File: config.mk
export PLATFORM = asap7
export DESIGN_NAME = wb_multi
export DESIGN_NICKNAME = d
export VERILOG_FILES = /design/src/rtl/wb_multi.sv
export SDC_FILE = /design/constraint.sdc
export NUM_CORES = 1
export LEC_CHECK = 0
export BUFFER_PORTS_ARGS = -buffer_cell BUFx4_ASAP7_75t_R
export CAP_MARGIN = 30
export CORE_AREA = 0.5 0.5 34.9 35.1
export CORNER = TC
export CTS_CLUSTER_DIAMETER = 50
export DETAILED_ROUTE_END_ITERATION = 10
export DIE_AREA = 0 0 35.4 35.6
export PLACE_DENSITY = 0.58
export SETUP_SLACK_MARGIN = 10.0
export SYNTH_ARGS = -nofsm -noshare
export SYNTH_HDL_FRONTEND = slang
export SYNTH_SLANG_ARGS = --single-unit
File: constraint.sdc
# times in ps, capacitances in fF
create_clock -name clock -period 1390 [get_ports clock]
set_input_delay 278 -clock clock [delete_from_list [all_inputs] [get_ports clock]]
set_output_delay 278 -clock clock [all_outputs]
set_load 5 [all_outputs]
File: src/rtl/wb_multi.sv
// Multi-lane writeback stage: resolves per-bundle exception priority and regfile write conflicts.
// Optional WB_TRAP_DISPLAY_EN prints the trap verdict and ends simulation on breakpoint halt.
module wb_multi #(
   parameter int unsigned XLEN  = 64,
   parameter int unsigned LANES = 2,
   parameter int unsigned CNT_W = 64
) (
   input  logic                  clock,
   input  logic                  reset,
   input  logic                  in_valid,
   output logic                  in_ready,
   input  logic [LANES-1:0]      lane_valid_i,
   input  logic [LANES-1:0]      wen_i,
   input  logic [5*LANES-1:0]    rd_i,
   input  logic [XLEN*LANES-1:0] wdata_i,
   input  logic [XLEN*LANES-1:0] pc_i,
   input  logic [LANES-1:0]      exception_i,
   input  logic [XLEN*LANES-1:0] mcause_i,
   input  logic                  csr_wen_i,
   input  logic [11:0]           csr_addr_i,
   input  logic [XLEN-1:0]       csr_wdata_i,
   input  logic [XLEN-1:0]       a0_i,
   output logic [LANES-1:0]      wen_o,
   output logic [5*LANES-1:0]    rd_o,
   output logic [XLEN*LANES-1:0] wdata_o,
   output logic                  csr_wen_o,
   output logic [11:0]           csr_addr_o,
   output logic [XLEN-1:0]       csr_wdata_o,
   output logic                  exception_o,
   output logic [XLEN-1:0]       mcause_o,
   output logic [XLEN-1:0]       epc_o,
   output logic [CNT_W-1:0]      retired_o,
   output logic                  halt_o,
   output logic [XLEN-1:0]       exit_code_o
);

   localparam logic [XLEN-1:0] Breakpoint = XLEN'(3);

   typedef enum logic [1:0] {StRun, StFlush, StHalt} state_e;

   state_e                state_q, state_d;
   logic [LANES-1:0]      wen_q, wen_d;
   logic [5*LANES-1:0]    rd_q, rd_d;
   logic [XLEN*LANES-1:0] wdata_q, wdata_d;
   logic                  csr_wen_q, csr_wen_d;
   logic [11:0]           csr_addr_q, csr_addr_d;
   logic [XLEN-1:0]       csr_wdata_q, csr_wdata_d;
   logic                  exc_q, exc_d;
   logic [XLEN-1:0]       mcause_q, mcause_d;
   logic [XLEN-1:0]       epc_q, epc_d;
   logic [CNT_W-1:0]      retired_q, retired_d;
   logic                  halt_q, halt_d;
   logic [XLEN-1:0]       exit_q, exit_d;

   logic                  accept;
   logic [LANES-1:0]      commit;
   logic [LANES-1:0]      wen_calc;
   logic                  exc_any;
   logic [XLEN-1:0]       win_cause;
   logic [XLEN-1:0]       win_pc;
   logic [CNT_W-1:0]      n_commit;

   assign in_ready = (state_q == StRun);
   assign accept   = in_valid & in_ready;

   // Oldest excepting valid lane wins; only older valid lanes commit.
   always_comb begin
      commit    = '0;
      exc_any   = 1'b0;
      win_cause = '0;
      win_pc    = '0;
      for (int unsigned k = 0; k < LANES; k++) begin
         if (lane_valid_i[k] && !exc_any) begin
            if (exception_i[k]) begin
               exc_any   = 1'b1;
               win_cause = mcause_i[k*XLEN +: XLEN];
               win_pc    = pc_i[k*XLEN +: XLEN];
            end else begin
               commit[k] = 1'b1;
            end
         end
      end
   end

   // Younger committed writer to the same rd suppresses the older one.
   always_comb begin
      wen_calc = '0;
      n_commit = '0;
      for (int unsigned k = 0; k < LANES; k++) begin
         n_commit    = n_commit + CNT_W'(commit[k]);
         wen_calc[k] = wen_i[k] & commit[k] & (rd_i[5*k +: 5] != 5'd0);
         for (int unsigned j = k + 1; j < LANES; j++) begin
            if (commit[j] && wen_i[j] && (rd_i[5*j +: 5] == rd_i[5*k +: 5])) begin
               wen_calc[k] = 1'b0;
            end
         end
      end
   end

   always_comb begin
      state_d     = state_q;
      wen_d       = '0;
      rd_d        = rd_q;
      wdata_d     = wdata_q;
      csr_wen_d   = 1'b0;
      csr_addr_d  = csr_addr_q;
      csr_wdata_d = csr_wdata_q;
      exc_d       = 1'b0;
      mcause_d    = mcause_q;
      epc_d       = epc_q;
      retired_d   = retired_q;
      halt_d      = halt_q;
      exit_d      = exit_q;
      case (state_q)
         StRun: begin
            if (accept) begin
               wen_d       = wen_calc;
               rd_d        = rd_i;
               wdata_d     = wdata_i;
               csr_wen_d   = csr_wen_i & commit[0];
               csr_addr_d  = csr_addr_i;
               csr_wdata_d = csr_wdata_i;
               retired_d   = retired_q + n_commit;
               if (exc_any) begin
                  exc_d    = 1'b1;
                  mcause_d = win_cause;
                  epc_d    = win_pc;
                  if (win_cause == Breakpoint) begin
                     state_d = StHalt;
                     halt_d  = 1'b1;
                     exit_d  = a0_i;
                  end else begin
                     state_d = StFlush;
                  end
               end
            end
         end
         StFlush: state_d = StRun;
         StHalt:  state_d = StHalt;
         default: state_d = StRun;
      endcase
   end

   always_ff @(posedge clock or negedge reset) begin
      if (!reset) begin
         state_q     <= StRun;
         wen_q       <= '0;
         rd_q        <= '0;
         wdata_q     <= '0;
         csr_wen_q   <= 1'b0;
         csr_addr_q  <= '0;
         csr_wdata_q <= '0;
         exc_q       <= 1'b0;
         mcause_q    <= '0;
         epc_q       <= '0;
         retired_q   <= '0;
         halt_q      <= 1'b0;
         exit_q      <= '0;
      end else begin
         state_q     <= state_d;
         wen_q       <= wen_d;
         rd_q        <= rd_d;
         wdata_q     <= wdata_d;
         csr_wen_q   <= csr_wen_d;
         csr_addr_q  <= csr_addr_d;
         csr_wdata_q <= csr_wdata_d;
         exc_q       <= exc_d;
         mcause_q    <= mcause_d;
         epc_q       <= epc_d;
         retired_q   <= retired_d;
         halt_q      <= halt_d;
         exit_q      <= exit_d;
      end
   end

`ifdef WB_TRAP_DISPLAY_EN
   always_ff @(posedge clock) begin
      if (reset && halt_d && !halt_q) begin
         if (exit_d == '0) begin
            $display("good trap: pc=%h exit=%h", epc_d, exit_d);
         end else begin
            $display("bad trap: pc=%h exit=%h", epc_d, exit_d);
         end
         $finish;
      end
   end
`else
   // Synthesisable build: halt is signalled through halt_o only.
`endif

   assign wen_o       = wen_q;
   assign rd_o        = rd_q;
   assign wdata_o     = wdata_q;
   assign csr_wen_o   = csr_wen_q;
   assign csr_addr_o  = csr_addr_q;
   assign csr_wdata_o = csr_wdata_q;
   assign exception_o = exc_q;
   assign mcause_o    = mcause_q;
   assign epc_o       = epc_q;
   assign retired_o   = retired_q;
   assign halt_o      = halt_q;
   assign exit_code_o = exit_q;

endmodule
==> results by group <==
Status
  • Status: finished, final reports clean

Placed design
  • Cell count after placement: 3853
  • DP HPWL: 8320 um
  • IO Port Bufs: 1019
  • GPL Wtd Cong: 0.611
  • DP Area: 447 um^2

Floorplanning
  • CORE AREA: 1190 um^2
  • Initial Util: 27.1%
  • Die Area: 1260 um^2
  • Die height: 35.6 um
  • Ports: 1020
  • Rows: 128
  • Die W: 35.4 um

Timing
  • Final hold slack: 66.3 ps
  • Slew Viols, Final: 0
  • Crit path time final: 822 ps
  • RSZ-0062 raised after global routing: no
  • Setup TNS: 0 ps
  • Slew Limit Headroom: 0.694%
  • Fin crit share: 59.1%
  • Final setup viols: 0
  • Clock Skews: 13.8 ps
  • Worst-margin pin slew: 318 ps
  • Peak Freq: 1220 MHz
  • Final Hold Fails: 0

Synth
  • Mapped cell area: 321 um^2
  • Unique cell type count in the Yosys netlist: 27
  • Most instantiated cells after synthesis: INVx1, DFFASRHQNx1, AO21x1
  • Synth area leaders: DFFASRHQNx1, AO21x1, INVx1
  • Post-synthesis register bit count: 477
  • XOR/XNOR Fraction of Synth Area: 3.26%
  • Largest area contributor in the synthesized netlist: DFFASRHQNx1
  • Top FF cell, synth: DFFASRHQNx1
  • Compound-gate portion of the synthesized area: 17.9%
  • Adder-Cell Fraction of Synth Area: 0.0636%
  • Area share of the largest cell type after synthesis: 56.3%
  • Simple-gate portion of the synthesized area: 12.7%
  • Post-Synthesis Cells: 2162
  • Avg Synthesized Cell Area: 0.149 um^2
  • Most numerous cell in the Yosys netlist: INVx1
  • Synth Warn #: 1
  • Register area share after synthesis: 56.3%
  • Largest family of logic cells by synthesized area: compound AO/OA/AOI/OAI gates
  • Async set-reset flop share out of synthesis: 100%

Hold path
  • Hold Crit Class: register to register

Setup path
  • Top Family by Delay on Critical Path: simple AND/OR/NAND/NOR gates
  • CP Buf/Inv Count: 1
  • Ordered cell list for the critical path: BUFx4, NAND2x1, AND3x1, FAx1, OR3x1, OR3x1, OR5x1, OR5x1, OR3x1, OR3x1, XNOR2x2
  • Worst Path Arrival: 902 ps
  • Setup slack, reg-to-reg: 896 ps
  • CP Launch Type: primary input
  • Worst Path Class, Setup: primary input to register
  • Crit path capture type: register
  • Required time of the critical path: 1470 ps
  • Worst path max stage delay: 117 ps
  • Worst path slowest cell: NAND2x1
  • Crit Path Max Fanout: 69
  • Critical Path Most Common Cell: OR3x1

Clock tree
  • Post_cts resized: 0
  • Clock Latency Late Sink: 107 ps
  • Hold_buf cts: 0
  • CTS buffer count: 29
  • H-tree depth: 1
  • TritonCTS clock tree: done
  • CTS Sinks: 477
  • Reg clk slew, reported paths: 18 ps
  • Post-CTS Setup Bufs: 0
  • Clk root buf: BUFx8
  • Max clock buf depth: 3

Finish
  • Ant diodes: 0
  • Area Growth Syn to Fin: 43.1%
  • Final instance area: 460 um^2
  • Register area: 181 um^2
  • Area of the multi-input gates: 109 um^2
  • Final nets: 4108
  • Share of layout cells above drive strength 1: 40.4%
  • Post-route insts no fill: 3906
  • Filler instances: 5773

Power
  • Max IR drop VDD: 0.974 mV
  • Power density cells: 1350 nW/um^2
  • Pwr Total: 0.622 mW
  • Leakage Power: 428 nW

Drt
  • Residual DRC: 0
  • Via-to-Cell Ratio: 6.96
  • M3 routed WL: 4860 um
  • Final ANT Viol Nets: 0
  • M2 Wirelength: 3800 um
  • Drt wl/cell: 2.82 um
  • Initial drt markers: 823
  • Pre-antenna DRT Iters: 5
  • DR vias: 27.2k
  • M4 wire len: 1690 um
  • Final wirelength: 11000 um

GRT
  • Gr ovfl total: 0
  • GRT Total Usage: 10.1%
  • First-pass GRT wire length: 15600 um
  • Largest net degree at the start of global routing: 130
  • Vias in the first global route: 23.6k

Job
  • Total of max-cap violations: 0
## power breakdown
| group | leakage [nW] | total (mW) | switching [mW] | internal (mW) |
|---|---|---|---|---|
| sequential | 67.7 | 0.221 | 0 | 0.221 |
| combinational | 341 | 0.0738 | 0.0338 | 0.0397 |
| clock | 18.5 | 0.327 | 0.159 | 0.168 |
| total | 428 | 0.622 | 0.193 | 0.429 |
## registers in the layout (all words and copies together) (netlist names), 10 cells and up
register     count
wdata_o        128
csr_wdata_o     64
epc_o           64
exit_code_o     64
mcause_o        64
retired_o       64
csr_addr_o      12
rd_o            10
## routing by layer
metal  vias to the layer above  part of all wire [%]  GRT usage, %
M2                       14700                    34          22.0
M5                          10                   6.0          3.31
M1                        9476                     -             -
M4                         575                    15          5.93
M7                           -                 0.027             0
M3                        2363                    44          18.6
M6                           2                 0.036             0
## kinds of logic (layout without fill, tap and decap cells)
group | after synthesis | after routing
flip-flops | 477 | 477
XOR/XNOR | 65 | 65
adder cells (fa/ha/maj) | 1 | 1
AO/OA/AOI/OAI | 553 | 553
buffers and inverters | 623 | 1570
other | 1 | 477
AND/OR/NAND/NOR | 442 | 442
## cell usage in the layout, fill, tap and decap left out, drive strengths merged
cell type,netlist,layout
XNOR2,62,62
TIEHI,1,477
AO22,7,7
AND4,6,6
AOI21,1,1
OR5,43,43
OA21,69,69
XOR2,3,3
NAND2,6,6
AO221,64,64
AND2,219,219
OR2,9,9
OAI21,2,2
OR4,40,40
AO32,129,129
NAND3,1,1
AO21,279,279
CKINVDC,0,1
INV,482,495
DFFASRHQN,477,477
BUF,141,1074
AND3,69,69
OR3,35,35
FA,1,1
AO211,1,1
NOR2,14,14
AOI211,1,1
## final timing paths
| kind | from | to | cells past startpoint |
|---|---|---|---|
| hold reg to reg | state_q[1]$_DFFE_PN0P_ | state_q[1]$_DFFE_PN0P_ | 1 |
| hold / removal | state_q[1]$_DFFE_PN0P_ | state_q[1]$_DFFE_PN0P_ | 1 |
| max in group asynchronous | reset | wdata_o[57]$_DFFE_PN0P_ | 3 |
| min in group asynchronous | reset | mcause_o[30]$_DFFE_PN0P_ | 1 |
| setup / recovery | lane_valid_i[0] | retired_o[60]$_DFFE_PN0P_ | 11 |
| setup reg to reg | state_q[1]$_DFFE_PN0P_ | wdata_o[29]$_DFFE_PN0P_ | 6 |
## area by class of cell
type                            instances  share of cell area (%)
Clock buffer                           39                    2.32
Clock inverter                         14                   0.381
Inverter                              482                    4.60
Multi-Input combinational cell       1061                    23.7
Sequential cell                       477                    39.3
Tap cell                              321                    2.04
Tie cell                              477                    4.54
Timing Repair Buffer                 1035                    23.1
## through the flow
stage / setup slack [ps] / utilization (%)
5_1_grt: 555 / 38.7
3_3_place_gp: 468 / 37.7
6_report: 568 / 38.7
2_1_floorplan: 631 / -
4_1_cts: 575 / 38.7
3_5_place_dp: 467 / 37.7
Power figures use the tool's default switching activity.
